File: config.mk
export PLATFORM = asap7
export DESIGN_NAME = sdram_loader_flat
export DESIGN_NICKNAME = d
export VERILOG_FILES = /design/src/rtl/sdram_loader_if.sv /design/src/rtl/sdram_loader.sv /design/src/flat_wrapper.sv
export SDC_FILE = /design/constraint.sdc
export NUM_CORES = 1
export LEC_CHECK = 0
export ABC_AREA = 1
export CORE_AREA = 1 1 9.3 17.6
export CORNER = TC
export CTS_BUF_LIST = BUFx16f_ASAP7_75t_R
export CTS_CLUSTER_DIAMETER = 40
export DETAILED_ROUTE_END_ITERATION = 12
export DIE_AREA = 0 0 10.3 18.6
export DONT_BUFFER_PORTS = 1
export PLACE_DENSITY = 0.66
export SLEW_MARGIN = 10
export SYNTH_ARGS = -nofsm -noshare
export SYNTH_HDL_FRONTEND = slang
export SYNTH_SLANG_ARGS = --single-unit
File: constraint.sdc
# times in ps, capacitances in fF
create_clock -name clk -period 655 [get_ports clk]
set_input_delay 98.25 -clock clk [delete_from_list [all_inputs] [get_ports clk]]
set_output_delay 98.25 -clock clk [all_outputs]
set_load 0.5 [all_outputs]
File: src/rtl/sdram_loader_if.sv
// sdram_bus: toggle req/ack channel between a bus initiator
// and one port of the sdram controller.
interface sdram_bus #(
  parameter int ADDR_BITS = 23
);
  logic                 req;
  logic                 ack;
  logic                 we;
  logic [ADDR_BITS-1:0] address;
  logic [15:0]          data_write;
  logic [15:0]          data_read;

  modport initiator (
    output req, we, address, data_write,
    input  ack, data_read
  );

  modport target (
    input  req, we, address, data_write,
    output ack, data_read
  );
endinterface

File: src/rtl/sdram_loader.sv
// sdram_loader: packs a byte stream little-endian into 16-bit words
// and writes them to consecutive SDRAM word addresses via sdram_bus.
module sdram_loader #(
  parameter int ADDR_BITS = 23
) (
  input  logic                 clk,
  input  logic                 rst_n,
  input  logic                 start,
  input  logic [ADDR_BITS-1:0] base_addr,
  input  logic [7:0]           byte_data,
  input  logic                 byte_valid,
  input  logic                 byte_last,
  output logic                 byte_ready,
  output logic                 busy,
  output logic                 done,
  sdram_bus.initiator          bus
);

  typedef enum logic [2:0] {
    SYNC,
    IDLE,
    LOW,
    HIGH,
    WRITE
  } state_t;

  state_t               state;
  logic [ADDR_BITS-1:0] addr;
  logic [ADDR_BITS-1:0] address_q;
  logic [15:0]          data_q;
  logic                 req_q;
  logic                 we_q;
  logic                 ack_q;
  logic                 last_q;
  logic                 issue;

  assign bus.req        = req_q;
  assign bus.we         = we_q;
  assign bus.address    = address_q;
  assign bus.data_write = data_q;

  // A word is complete on a high byte, or on a final low byte.
  assign issue = byte_valid &&
                 ((state == HIGH) ||
                  (state == LOW && byte_last));

  always_ff @(posedge clk or negedge rst_n) begin
    if (!rst_n) begin
      state      <= SYNC;
      addr       <= '0;
      address_q  <= '0;
      data_q     <= '0;
      req_q      <= 1'b0;
      we_q       <= 1'b0;
      ack_q      <= 1'b0;
      last_q     <= 1'b0;
      byte_ready <= 1'b0;
      busy       <= 1'b0;
      done       <= 1'b0;
    end else begin
      ack_q <= bus.ack;
      done  <= 1'b0;
      unique case (state)
        SYNC: begin
          // Drop any request lost across reset.
          req_q <= bus.ack;
          state <= IDLE;
        end
        IDLE: begin
          if (start) begin
            addr       <= base_addr;
            busy       <= 1'b1;
            byte_ready <= 1'b1;
            last_q     <= 1'b0;
            state      <= LOW;
          end
        end
        LOW: begin
          if (byte_valid) begin
            if (byte_last) begin
              data_q <= {8'h00, byte_data};
              last_q <= 1'b1;
            end else begin
              data_q[7:0] <= byte_data;
              state       <= HIGH;
            end
          end
        end
        HIGH: begin
          if (byte_valid) begin
            data_q[15:8] <= byte_data;
            last_q       <= byte_last;
          end
        end
        WRITE: begin
          if (ack_q == req_q) begin
            addr <= addr + 1'b1;
            if (last_q) begin
              busy  <= 1'b0;
              done  <= 1'b1;
              state <= IDLE;
            end else begin
              byte_ready <= 1'b1;
              state      <= LOW;
            end
          end
        end
        default: state <= SYNC;
      endcase
      if (issue) begin
        we_q       <= 1'b1;
        address_q  <= addr;
        req_q      <= ~req_q;
        byte_ready <= 1'b0;
        state      <= WRITE;
      end
    end
  end

endmodule

File: src/flat_wrapper.sv
// flat-port wrapper written by rule: the top's interface ports become plain ports
module sdram_loader_flat 
#(
  parameter int ADDR_BITS = 23
)
  (clk, rst_n, start, base_addr, byte_data, byte_valid, byte_last, byte_ready, busy, done, bus_req, bus_we, bus_address, bus_data_write, bus_ack, bus_data_read);
  sdram_bus #(.ADDR_BITS(ADDR_BITS)) bus_i ();
  input  logic clk;
  input  logic rst_n;
  input  logic start;
  input  logic [ADDR_BITS-1:0] base_addr;
  input  logic [7:0] byte_data;
  input  logic byte_valid;
  input  logic byte_last;
  output logic byte_ready;
  output logic busy;
  output logic done;
  output wire logic [$bits(bus_i.req)-1:0] bus_req;
  output wire logic [$bits(bus_i.we)-1:0] bus_we;
  output wire logic [$bits(bus_i.address)-1:0] bus_address;
  output wire logic [$bits(bus_i.data_write)-1:0] bus_data_write;
  input wire logic [$bits(bus_i.ack)-1:0] bus_ack;
  input wire logic [$bits(bus_i.data_read)-1:0] bus_data_read;
  assign bus_req = bus_i.req;
  assign bus_we = bus_i.we;
  assign bus_address = bus_i.address;
  assign bus_data_write = bus_i.data_write;
  assign bus_i.ack = bus_ack;
  assign bus_i.data_read = bus_data_read;
  sdram_loader #(.ADDR_BITS(ADDR_BITS)) u_core (.clk(clk), .rst_n(rst_n), .start(start), .base_addr(base_addr), .byte_data(byte_data), .byte_valid(byte_valid), .byte_last(byte_last), .byte_ready(byte_ready), .busy(busy), .done(done), .bus(bus_i));
endmodule
File: asap7_excerpts/config.mk
# Some lines of asap7/config.mk
# A value set with ?= is a default, which the design's own settings replace.
export DONT_USE_CELLS          = *x1p*_ASAP7* *xp*_ASAP7*
export DONT_USE_CELLS          += SDF* ICG*
export IO_PLACER_H             ?= M4
export IO_PLACER_V             ?= M5
export PLACE_DENSITY ?= 0.60
export MIN_ROUTING_LAYER       ?= M2
export MIN_CLK_ROUTING_LAYER   ?= M4
export MAX_ROUTING_LAYER       ?= M7
File: asap7_excerpts/tech.lef
# Some lines of asap7/lef/asap7_tech_1x_201209.lef
LAYER M2
  TYPE ROUTING ;
  DIRECTION HORIZONTAL ;
  WIDTH 0.018 ;
  PITCH 0.045 0.036 ;
END M2
LAYER M3
  TYPE ROUTING ;
  DIRECTION VERTICAL ;
  PITCH 0.036 ;
  WIDTH 0.018 ;
END M3
LAYER M4
  TYPE ROUTING ;
  DIRECTION HORIZONTAL ;
  PITCH 0.048 ;
  WIDTH 0.024 ;
END M4
LAYER M5
  TYPE ROUTING ;
  DIRECTION VERTICAL ;
  PITCH 0.048 ;
  WIDTH 0.024 ;
END M5
LAYER M6
  TYPE ROUTING ;
  DIRECTION HORIZONTAL ;
  PITCH 0.064 ;
  WIDTH 0.032 ;
END M6
LAYER M7
  TYPE ROUTING ;
  DIRECTION VERTICAL ;
  PITCH 0.064 ;
  WIDTH 0.032 ;
  TYPE ROUTING ;
  DIRECTION VERTICAL ;
END M7
# Some lines of asap7/lef/asap7sc7p5t_28_R_1x_220121a.lef
SITE asap7sc7p5t
  CLASS CORE ;
  SIZE 0.054 BY 0.270 ;
END asap7sc7p5t
File: asap7_excerpts/setRC.tcl
# Some lines of asap7/setRC.tcl
# Resistance in kohm and capacitance in fF, per um of wire. Final timing uses extracted values instead.
set_layer_rc -layer M2 -resistance 4.62311E-02 -capacitance 1.84542E-01
set_layer_rc -layer M3 -resistance 3.63251E-02 -capacitance 1.53955E-01
set_layer_rc -layer M4 -resistance 2.03083E-02 -capacitance 1.89434E-01
set_layer_rc -layer M5 -resistance 1.93005E-02 -capacitance 1.71593E-01
set_layer_rc -layer M6 -resistance 1.18619E-02 -capacitance 1.76146E-01
set_layer_rc -layer M7 -resistance 1.25311E-02 -capacitance 1.47030E-01
set_wire_rc -signal -resistance 3.23151E-02 -capacitance 1.73323E-01
set_wire_rc -clock -resistance 5.13971E-02 -capacitance 1.44549E-01
File: asap7_excerpts/cells.lib
/* An excerpt, not the whole library; the values are those that the flow read. It holds, for a
   selection of cell families, the type with the most instances after synthesis (run 1). Some cells
   of the worst setup path after synthesis (run 1) are included. Delay tables are given for some
   arcs of that path, cut to the rows and columns near its slews and loads. Where several tables fit
   an arc's edges, the slowest sets its delay; tables that set no delay on this path are left out.
   All files have the units and conditions of the first. Other cells, attributes and tables are
   omitted. */
/* asap7/lib/NLDM/asap7sc7p5t_AO_RVT_TT_nldm_211120.lib.gz */
library (asap7sc7p5t_AO_RVT_TT_nldm_211120) {
  delay_model : table_lookup;
  capacitive_load_unit (1,ff);
  leakage_power_unit : "1pW";
  time_unit : "1ps";
  voltage_unit : "1V";
  nom_temperature : 25;
  nom_voltage : 0.7;
  operating_conditions (PVT_0P7V_25C) {
    process : 1;
    temperature : 25;
    voltage : 0.7;
  }
  cell (AO21x1_ASAP7_75t_R) {
    area : 0.08748;
    leakage_power () {
      value : 121.333;
    }
    pin (Y) {
      direction : output;
      function : "(A1 * A2) + (B)";
    }
    pin (A1) {
      direction : input;
      capacitance : 0.556025;
    }
    pin (A2) {
      direction : input;
      capacitance : 0.57002;
    }
    pin (B) {
      direction : input;
      capacitance : 0.570737;
    }
  }
}
/* asap7/lib/NLDM/asap7sc7p5t_INVBUF_RVT_TT_nldm_220122.lib.gz */
library (asap7sc7p5t_INVBUF_RVT_TT_nldm_211120) {
  lu_table_template (delay_template_7x7_x1) {
    variable_1 : input_net_transition;
    variable_2 : total_output_net_capacitance;
  }
  cell (BUFx6f_ASAP7_75t_R) {
    area : 0.1458;
    pin (Y) {
      direction : output;
      function : "A";
      timing () {
        related_pin : "A";
        timing_sense : positive_unate;
        timing_type : combinational;
        cell_rise (delay_template_7x7_x1) {
          index_1 ("10, 20, 40");
          index_2 ("2.88, 5.76, 11.52");
          values ( \
            "16.4199, 18.8364, 23.095", \
            "19.7255, 22.1322, 26.3731", \
            "24.7103, 27.1907, 31.4782" \
          );
        }
      }
    }
    pin (A) {
      direction : input;
      capacitance : 1.20287;
    }
  }
  cell (INVx1_ASAP7_75t_R) {
    area : 0.04374;
    leakage_power () {
      value : 51.1588;
    }
    pin (Y) {
      direction : output;
      function : "!A";
    }
    pin (A) {
      direction : input;
      capacitance : 0.619928;
    }
  }
}
/* asap7/lib/NLDM/asap7sc7p5t_OA_RVT_TT_nldm_211120.lib.gz */
library (asap7sc7p5t_OA_RVT_TT_nldm_211120) {
  lu_table_template (delay_template_7x7_x1) {
    variable_1 : input_net_transition;
    variable_2 : total_output_net_capacitance;
  }
  cell (OAI21x1_ASAP7_75t_R) {
    area : 0.11664;
    pin (Y) {
      direction : output;
      function : "(!A1 * !A2) + (!B)";
      timing () {
        related_pin : "B";
        timing_sense : negative_unate;
        timing_type : combinational;
        when : "(!A1 * A2)";
        cell_rise (delay_template_7x7_x1) {
          index_1 ("5, 10, 20");
          index_2 ("0.72, 1.44");
          values ( \
            "5.88369, 7.38164", \
            "7.60253, 9.22537", \
            "10.0604, 12.2765" \
          );
        }
      }
    }
    pin (A1) {
      direction : input;
      capacitance : 1.1124;
    }
    pin (A2) {
      direction : input;
      capacitance : 0.952497;
    }
    pin (B) {
      direction : input;
      capacitance : 1.25069;
    }
  }
}
/* asap7/lib/NLDM/asap7sc7p5t_SEQ_RVT_TT_nldm_220123.lib */
library (asap7sc7p5t_SEQ_RVT_TT_nldm_220123) {
  cell (DFFASRHQNx1_ASAP7_75t_R) {
    area : 0.37908;
    leakage_power () {
      value : 288.555;
    }
    pin (QN) {
      direction : output;
      function : "IQN";
    }
    pin (CLK) {
      direction : input;
      capacitance : 0.462899;
    }
    pin (D) {
      direction : input;
      capacitance : 0.561679;
    }
    pin (RESETN) {
      direction : input;
      capacitance : 0.73979;
    }
    pin (SETN) {
      direction : input;
      capacitance : 1.07945;
    }
    ff (IQN,IQNN) {
      clear : "!SETN";
      clocked_on : "CLK";
      next_state : "!D";
      preset : "!RESETN";
    }
  }
}
/* asap7/lib/NLDM/asap7sc7p5t_SIMPLE_RVT_TT_nldm_211120.lib.gz */
library (asap7sc7p5t_SIMPLE_RVT_TT_nldm_211120) {
  lu_table_template (delay_template_7x7_x1) {
    variable_1 : input_net_transition;
    variable_2 : total_output_net_capacitance;
  }
  cell (NAND2x1_ASAP7_75t_R) {
    area : 0.08748;
    leakage_power () {
      value : 91.2355;
    }
    pin (Y) {
      direction : output;
      function : "(!A) + (!B)";
      timing () {
        related_pin : "B";
        timing_sense : negative_unate;
        timing_type : combinational;
        cell_fall (delay_template_7x7_x1) {
          index_1 ("10, 20, 40");
          index_2 ("0.72, 1.44");
          values ( \
            "8.14373, 10.2745", \
            "10.2158, 13.1088", \
            "12.9037, 16.8992" \
          );
        }
      }
    }
    pin (A) {
      direction : input;
      capacitance : 0.990183;
    }
    pin (B) {
      direction : input;
      capacitance : 0.990331;
    }
  }
  cell (NOR2x1_ASAP7_75t_R) {
    area : 0.08748;
    leakage_power () {
      value : 82.0628;
    }
    pin (Y) {
      direction : output;
      function : "(!A * !B)";
    }
    pin (A) {
      direction : input;
      capacitance : 1.00136;
    }
    pin (B) {
      direction : input;
      capacitance : 1.01718;
    }
  }
  cell (NOR2x2_ASAP7_75t_R) {
    area : 0.1458;
    pin (Y) {
      direction : output;
      function : "(!A * !B)";
      timing () {
        related_pin : "A";
        timing_sense : negative_unate;
        timing_type : combinational;
        cell_rise (delay_template_7x7_x1) {
          index_1 ("10, 20");
          index_2 ("2.88, 5.76");
          values ( \
            "13.8412, 19.5567", \
            "16.5588, 22.3175" \
          );
        }
      }
    }
    pin (A) {
      direction : input;
      capacitance : 1.93079;
    }
    pin (B) {
      direction : input;
      capacitance : 2.05083;
    }
  }
}
==> Cells and area after synthesis (run 1), for the excerpt's cell types <==
{ "synth_cell_usage": {"columns": ["cell_type", "n", "area_um2"], "rows": [
  ["INVx1", 85, 3.718],
  ["DFFASRHQNx1", 72, 27.294],
  ["NOR2x1", 65, 5.686],
  ["AO21x1", 55, 4.811],
  ["NAND2x1", 47, 4.112],
  ["OAI21x1", 34, 3.966],
  ["BUFx6f", 4, 0.583],
  ["NOR2x2", 3, 0.437],
  ["other types (19)", 84, 8.967],
  ["total", 449, 59.574]
]} }

==> Worst setup path after synthesis (run 1), arc by arc <==
No wires, ideal clock.
{ "synth_path_start": {"path_kind": "reg2reg", "launch_clk_at_ps": 0.0} }
{ "synth_path_arcs": {"columns": ["cell_type", "arc", "edges", "in_slew_ps", "output_load_fF", "cell_delay_ps", "out_arrival_ps"], "rows": [
  ["DFFASRHQNx1", "CLK to QN", "rise to fall", 0.0, 5.58, 78.1, 78.1],
  ["NAND2x1", "A to Y", "fall to rise", 55.3, 3.14, 37.8, 115.9],
  ["NOR2x2", "B to Y", "rise to fall", 43.6, 5.90, 27.4, 143.3],
  ["AND2x6", "B to Y", "fall to fall", 30.0, 6.37, 32.8, 176.0],
  ["NOR2x2", "A to Y", "fall to rise", 14.0, 4.09, 17.3, 193.4],
  ["BUFx12f", "A to Y", "rise to rise", 23.7, 9.69, 22.9, 216.2],
  ["BUFx6f", "A to Y", "rise to rise", 12.8, 9.74, 22.7, 238.9],
  ["NAND2x1", "B to Y", "rise to fall", 18.6, 1.25, 12.0, 250.9],
  ["OAI21x1", "B to Y", "fall to rise", 13.8, 0.56, 8.1, 259.0]
]} }
{ "synth_capture": {"arrival_ps": 259.0, "required_ps": 631.1, "path_slack_ps": 372.0} }

==> results of run 1 <==
## cell type report
cell class | count | area, sq um | share of cell area
clock inverters | 7 | 0.583 | 0.00858
well taps | 122 | 3.56 | 0.0523
repair buffers | 1 | 0.0875 | 0.00129
clock buffers | 9 | 2.89 | 0.0425
tie cells | 72 | 3.15 | 0.0463
multi-input cells | 272 | 26.6 | 0.392
flip-flops and latches | 72 | 27.3 | 0.401
inverters | 86 | 3.82 | 0.0562
## registers in the layout (all words and copies together), names as in the netlist, 3 cells and up
register,flops
u_core.addr,23
u_core.bus.address,23
u_core.bus.data_write,16
u_core.state,3
## critical path: stages, from the launching register on
cell         delay (ps)
DFFASRHQNx1          97
INVx5                15
NOR2x2               23
AND3x1               84
NOR2x2               87
INVx1               104
OA21x2               41
OA21x2               22
## power groups by stage
stage / clock (mW) / combinational [mW] / sequential [mW]
finish: 0.161 / 0.280 / 0.267
global route: 0.167 / 0.296 / 0.271
CTS: 0.162 / 0.282 / 0.268
detailed placement: 0 / 0.280 / 0.270
global placement: 0 / 0.277 / 0.268
floorplan: 0 / 0.265 / 0.260
## cells in the final DEF, fill, tap and decap left out, drive strengths merged, types with 9 or more instances in the layout
master     count
AO21          55
TIEHI         72
NAND2         47
AOI21          9
OA21           9
OAI21         34
AND3           9
BUF           10
DFFASRHQN     72
INV           93
NOR2          68
## metrics by stage
step	std cells	instance area (sq um)
6_report	641	68.0
5_1_grt	641	68.0
4_1_cts	641	68.0
3_5_place_dp	625	64.5
3_3_place_gp	625	64.5
2_1_floorplan	520	62.7
## final timing paths
kind                                       from                    end  cells after the start
worst max-delay path            u_core.state[2]      u_core.byte_ready                      7
worst min-delay path                      rst_n  u_core.bus.address[3]                      0
worst max register to register  u_core.state[2]      u_core.byte_ready                      7
worst min register to register    u_core.bus.we          u_core.bus.we                      1
max in group asynchronous                 rst_n        u_core.addr[13]                      0
min in group clk                        bus_ack           u_core.ack_q                      0
## cells by family (layout without fill, tap and decap cells)
family	Yosys count	count (layout)	synth area share
buf+inv	104	103	0.0942
compound gates	121	121	0.214
simple gates	148	148	0.225
flops	72	72	0.458
other cells	1	72	0.000734
xor+xnor	3	3	0.00808
## per-layer routing
| metal | part of all wire | wire length [microns] | track usage | vias to the layer above |
|---|---|---|---|---|
| M1 | - | - | - | 1464 |
| M2 | 0.29 | 364 | 0.134 | 2142 |
| M3 | 0.56 | 695 | 0.187 | 186 |
| M4 | 0.088 | 109 | 0.0343 | 50 |
| M5 | 0.056 | 69 | 0.0345 | 0 |
| M6 | 0 | 0 | 0 | 0 |
| M7 | 0 | 0 | 0 | - |
==> results_dict.tcl, run 1 <==
set metrics [dict create \
    powerDensity_nw_per_um2 10400 \
    timing_hold_violations_final 0 \
    skew_ps 4.44 \
    min_path_type "input pin to async pin" \
    ir_drop_mv 2.75 \
    dr.pass1.iters 2 \
    final_util 0.500 \
    route.detailed.drc 0 \
    drive_above_1_share 0.0944 \
    p_leak_nw 41.2 \
    finalSetupViolCount 0 \
    clkTransAtPathRegs_ps 11 \
    startpoint_type "register" \
    die_x_microns 10.3 \
    pin_count 97 \
    grt_max_degree 73 \
    synth.avg_cell_area_sq_um 0.133 \
    tritoncts "done" \
    post-route-min-period_ps 498 \
    synth_top_area_frac 0.458 \
    intPower_uw 426 \
    yosys_warnings 1 \
    n_antenna_cell 0 \
    cts_sinks 72 \
    wire_per_inst_microns 1.93 \
    grt_pass1_vias 3818 \
    cts_hold_buffers 0 \
    cp.required_ps 682 \
    setup_ws_ps 157 \
    grt_pass1_wl_mm 1.93 \
    cp-end-kind "register" \
    final.setup.tns_ps 0 \
    status "complete, no violations" \
    hold_slack_ps 29.2 \
    place_ws_ps 169 \
    first_iter_violations 83 \
    syn_inst 449 \
    dieArea_sq_um 192 \
    cts_setup_buffers 0 \
    drv_cap 0 \
    globalplace.congestion 0.541 \
    pwr-share-comb 0.396 \
    power_uw 707 \
    ys_seq_elements 72 \
    via_per_inst 5.99 \
    worstPathArrival_ps 526 \
    slew_viol_final 0 \
    ys_top_cells_by_count "INVx1, DFFASRHQNx1, NOR2x1, AO21x1, NAND2x1" \
    root_buffer "BUFx16f" \
    sw_frac_of_total 0.397 \
    hpwl_microns 945 \
    power_frac_clock 0.227 \
    start_util 0.438 \
    path_max_fanout 22 \
    synth_ff_type "DFFASRHQNx1" \
    rsz0062_at_grt "false" \
    core_area_sq_um 136 \
    crit_type "register to register" \
    synthDominantAreaCellType "DFFASRHQNx1" \
    p_seq_frac 0.377 \
    period_share 0.761 \
    grtUsageTotal 0.0803 \
    yosysUniqueCellTypes 27 \
    gr-total-overflow 0 \
    relSlewSlack 0.474 \
    antenna_left 0 \
    worstSkewPairLatency_ps 48 \
    fp-row-count 61 \
    die-height_microns 18.6 \
    yosysSeqAreaShare 0.458 \
    timing.reg2reg.setup_slack_ps 157 \
    ctsResizeCount 0 \
    finalNetCount 567 \
    fmax_mhz 2010 \
    clock_path_buffers 2 \
    routed_wl_mm 1.24 \
    area_growth_pct 14.1 \
    ctsHtreeMaxLevel 3 \
    yosysMostFrequentCell "INVx1" \
    portBuffers 0 \
    cts_made_buffers 9 \
    syn_area_sq_um 59.6 \
    async_flop_share 1.00 \
    synth.area.top_cells "DFFASRHQNx1, NOR2x1, AO21x1" \
    tightest_slew_ps 168 \
    netSwitchingPower_uw 281 \
    vias 3842 \
    fill_cells 731 \
]
No activity file was read; power rests on OpenSTA's default activity.
==> run 2: changes to the inputs <==
- ABC_AREA: 1 -> 0
- CORE_AREA: 1 1 9.3 17.6 -> 1 1 9 17
- DIE_AREA: 0 0 10.3 18.6 -> 0 0 10 18
- PLACE_DENSITY: 0.66 -> 0.68
- clock period: 655 -> 410 ps (I/O delays scaled with it)
==> results_dict.tcl, run 2 <==
set metrics [dict create \
    slew_viol_final 0 \
    path_common_cell "OA21x2" \
    synth.area.top_cells "DFFASRHQNx1, OA21x2, INVx1" \
    die_x_microns 10 \
    crit_type "register to register" \
    start_util 0.445 \
    finalNetCount 503 \
    clkTransAtPathRegs_ps 10 \
    route.detailed.drc 0 \
    via_per_inst 6.45 \
    synthDominantAreaCellType "DFFASRHQNx1" \
    area_growth_pct 15.2 \
    drv_cap 0 \
    cts_hold_buffers 2 \
    path_max_fanout 49 \
    portBuffers 0 \
    final_util 0.512 \
    syn_inst 387 \
    startpoint_type "register" \
    mostFrequentLayoutCells "DFFASRHQNx1, TIEHIx1, INVx1" \
    cts_setup_buffers 0 \
    die-height_microns 18 \
    timing_hold_violations_final 0 \
    cts_sinks 72 \
    cp.required_ps 437 \
    first_iter_violations 92 \
    finalSetupViolCount 0 \
    crit_chain "INVx1 -> AND3x1 -> OA21x2 -> BUFx6f -> OA21x2" \
    clock_path_buffers 2 \
    p_leak_nw 40.7 \
    synth_ff_type "DFFASRHQNx1" \
    worstPathArrival_ps 372 \
    tritoncts "done" \
    period_share 0.841 \
    ir_drop_mv 4.23 \
    n_antenna_cell 0 \
    grt_pass1_wl_mm 1.79 \
    syn_area_sq_um 55.3 \
    wire_per_inst_microns 2.02 \
    dieArea_sq_um 180 \
    drive_above_1_share 0.189 \
    hpwl_microns 847 \
    grt_pass1_vias 3483 \
    synth_top_area_frac 0.494 \
    gr-total-overflow 0 \
    ys_top_cells_by_count "DFFASRHQNx1, INVx1, OA21x2, AO21x1, NAND2x1" \
    yosys_warnings 1 \
    async_flop_share 1.00 \
    relSlewSlack 0.557 \
    core_area_sq_um 124 \
    rsz0062_at_grt "false" \
    hold_slack_ps 18.5 \
    vias 3681 \
    min_path_type "input pin to register" \
    skew_ps 4.40 \
    post-route-min-period_ps 345 \
    critPathSlowestCell "DFFASRHQNx1" \
    powerDensity_nw_per_um2 16600 \
    status "complete, no violations" \
    globalplace.congestion 0.522 \
    routed_wl_mm 1.15 \
    cp-end-kind "register" \
    pin_count 97 \
    dr.pass1.iters 4 \
    grtUsageTotal 0.0796 \
    fp-row-count 58 \
    worstSkewPairLatency_ps 48 \
    power_mw 1.06 \
    cpPeakStageDelay_ps 86 \
    antenna_left 0 \
    ys_seq_elements 72 \
    final.setup.tns_ps 0 \
    cts_made_buffers 9 \
    ctsHtreeMaxLevel 3 \
    yosysSeqAreaShare 0.494 \
    tightest_slew_ps 142 \
    fmax_mhz 2900 \
    yosysMostFrequentCell "DFFASRHQNx1" \
    synth.avg_cell_area_sq_um 0.143 \
    root_buffer "BUFx16f" \
    grt_max_degree 73 \
    yosysUniqueCellTypes 33 \
]
==> run 2: per-layer routing <==
metal	up-vias	global-route usage	wire length, microns
M3	206	0.174	622
M7	-	0	0
M2	2050	0.144	340
M6	0	0	0
M4	54	0.0314	112
M5	0	0.0389	75
M1	1371	-	-
==> run 2: area by class of cell <==
type,count,area (sq um)
Clock buffer,9,2.89
Clock inverter,7,0.394
Fill cell,674,60.6
Inverter,64,2.80
Multi-Input combinational cell,221,22.8
Sequential cell,72,27.3
Tap cell,116,3.38
Tie cell,72,3.15
Timing Repair Buffer,10,1.01
==> run 2: worst paths after layout <==
path,from,slack [ps],cells past startpoint,end
max,u_core.state[1],65,5,u_core.bus.address[18]
min,bus_ack,19,1,u_core.ack_q
max reg2reg,u_core.state[1],65,5,u_core.bus.address[18]
min reg2reg,u_core.bus.we,55,1,u_core.bus.we
max in group asynchronous,rst_n,347,1,u_core.bus.address[2]
min in group asynchronous,rst_n,27,1,u_core.bus.data_write[12]
==> run 2: report_power, final <==
part           internal (mW)  switching (mW)  leakage, nW
clock network          0.154          0.0888         4.94
logic                  0.186           0.195         22.7
registers              0.344          0.0911         13.0
total                  0.685           0.374         40.7
==> run 2: cell families (layout without fill, tap and decap cells) <==
logic type / count (synthesis) / in the layout / share of synthesized area
compound gates: 122 / 122 / 0.243
simple gates: 96 / 96 / 0.160
buf+inv: 93 / 90 / 0.0934
flops: 72 / 72 / 0.494
xor+xnor: 3 / 3 / 0.00871
other cells: 1 / 72 / 0.000792
==> run 2: per-stage QoR <==
stage	instance area [sq um]	setup WS (ps)	cells
floorplan	58.4	95.2	458
global placement	60.1	70.0	553
detailed placement	60.1	67.9	553
CTS	63.7	65.5	571
global route	63.7	56.8	571
finish	63.7	65.3	571
==> run 2: worst max-delay path, delay by kind of cell (launching register included) <==
| family | cells | cell delay (ps) |
|---|---|---|
| flops | 1 | 86 |
| simple gates | 1 | 59 |
| buf+inv | 2 | 71 |
| compound gates | 2 | 74 |
==> run 3: changes to the inputs <==
- clock period: 410 -> 290 ps (I/O delays scaled with it)
==> results_dict.tcl, run 3 (synthesis gave the netlist of run 2 again) <==
set metrics [dict create \
    ir_drop_mv 6.59 \
    via_per_inst 6.33 \
    hpwl_microns 915 \
    period_share 1.01 \
    status "finished, violations left" \
    drive_above_1_share 0.262 \
    post-route-min-period_ps 293 \
    drv_cap 0 \
    tightest_slew_ps 112 \
    wl_m3_microns 669 \
    violations "setup timing" \
    dpl_cell_area_sq_um 63.7 \
    busiest_layer "M3" \
    r2r_cells 6 \
    path_max_fanout 5 \
    skew_ps 5.21 \
    grtUsageTotal 0.0828 \
    clkTransAtPathRegs_ps 11 \
    whs_path_depth 1 \
    area_growth_pct 22.6 \
    slew_viol_final 0 \
    pin_count 97 \
    wire_per_inst_microns 1.94 \
    dp.cells 592 \
    route.detailed.drc 0 \
    fill_cells 668 \
    final.setup.tns_ps -5.12 \
    finalSetupViolCount 3 \
    timing_hold_violations_final 0 \
    ctsHtreeMaxLevel 3 \
    drt-m2-wl_microns 353 \
    die_x_microns 10 \
    powerDensity_nw_per_um2 23400 \
    route.m4.wl_microns 112 \
    start_util 0.445 \
    use_m2 0.152 \
    stdcell_area_sq_um 67.7 \
    multi_input_area_sq_um 22.8 \
    relSlewSlack 0.651 \
    p_leak_nw 47.4 \
    startpoint_type "register" \
    antenna_left 0 \
    grt_max_degree 73 \
    use_m4 0.0280 \
    mostFrequentLayoutCells "DFFASRHQNx1, TIEHIx1, INVx1" \
    worstSkewPairLatency_ps 48 \
    grt_pass1_vias 3678 \
    power_mw 1.59 \
    fp-row-count 58 \
    n_antenna_cell 0 \
    setup_ws_ps -2.60 \
    vias 3899 \
    gr-total-overflow 0 \
    die-height_microns 18 \
    fmax_mhz 3420 \
    crit_type "register to register" \
    dieArea_sq_um 180 \
    grt_pass1_wl_mm 1.85 \
    min_path_type "input pin to register" \
    root_buffer "BUFx16f" \
    finalNetCount 548 \
    dr.pass1.iters 4 \
    worstPathArrival_ps 332 \
    regArea_sq_um 27.3 \
    tritoncts "done" \
    core_area_sq_um 124 \
    cp-end-kind "register" \
    cts_sinks 72 \
    cts_made_buffers 9 \
    routed_wl_mm 1.20 \
    fin_cells 616 \
    clock_path_buffers 2 \
    portBuffers 0 \
    first_iter_violations 154 \
    globalplace.congestion 0.509 \
    rsz0062_at_grt "true" \
    use_m3 0.186 \
    cp.required_ps 329 \
]
[run 3: cell types whose count changed in the layout (fill, tap and decap cells not counted)]
| cell | delta |
|---|---|
| BUFx3 | +38 |
| BUFx2 | +4 |
| BUFx6f | +3 |
| INVx4 | -1 |
| INVx5 | +1 |
[run 3: final timing paths]
| path | from | end | slack, ps |
|---|---|---|---|
| worst max-delay path | u_core.addr[3] | u_core.addr[11] | -3 |
| worst min-delay path | byte_data[3] | u_core.bus.data_write[3] | 2 |
| worst max register to register | u_core.addr[3] | u_core.addr[11] | -3 |
| worst min register to register | u_core.bus.we | u_core.bus.we | 56 |
| max in group asynchronous | rst_n | u_core.state[0] | 246 |
| min in group asynchronous | rst_n | u_core.bus.data_write[1] | 8 |
[run 3: layout make-up]
class	count	share of cell area
flip-flops and latches	72	0.403
multi-input cells	221	0.336
repair buffers	55	0.0747
well taps	116	0.0499
tie cells	72	0.0465
clock buffers	9	0.0426
inverters	64	0.0413
clock inverters	7	0.00603
[run 3: critical path, cell delays in order (launching register included)]
cell	delay, ps
DFFASRHQNx1	59
OR4x1	51
OR5x1	65
BUFx3	32
OR2x2	25
OA22x2	26
OA21x2	23
[run 3: power by group]
part           internal [mW]  leakage [nW]  switching, mW
clock                  0.218          4.96          0.125
combinational          0.334          29.4          0.346
sequential             0.486          13.0         0.0787
total                   1.04          47.4          0.550
[run 3: metal layers]
| layer | up-vias | part of all wire |
|---|---|---|
| M3 | 228 | 0.56 |
| M1 | 1461 | - |
| M7 | - | 0 |
| M5 | 0 | 0.053 |
| M4 | 45 | 0.094 |
| M2 | 2165 | 0.29 |
| M6 | 0 | 0 |
[run 3: through the flow]
| step | setup slack [ps] | hold WS (ps) | util |
|---|---|---|---|
| after floorplan | -24.1 | 22.3 | - |
| after global placement | -4.76 | 24.5 | 0.512 |
| after detailed placement | -6.25 | 24.4 | 0.512 |
| after CTS | -2.80 | 0.132 | 0.544 |
| after global routing | -5.49 | 0.160 | 0.545 |
| final | -2.60 | 1.91 | 0.545 |
[run 3: repair_timing]
action                                  CTS  global route
setup buffers                             0             2
pin swaps                                 5             8
endpoints found under the hold margin    76             0
endpoints found under the setup margin    6             8
hold buffers                              6             0
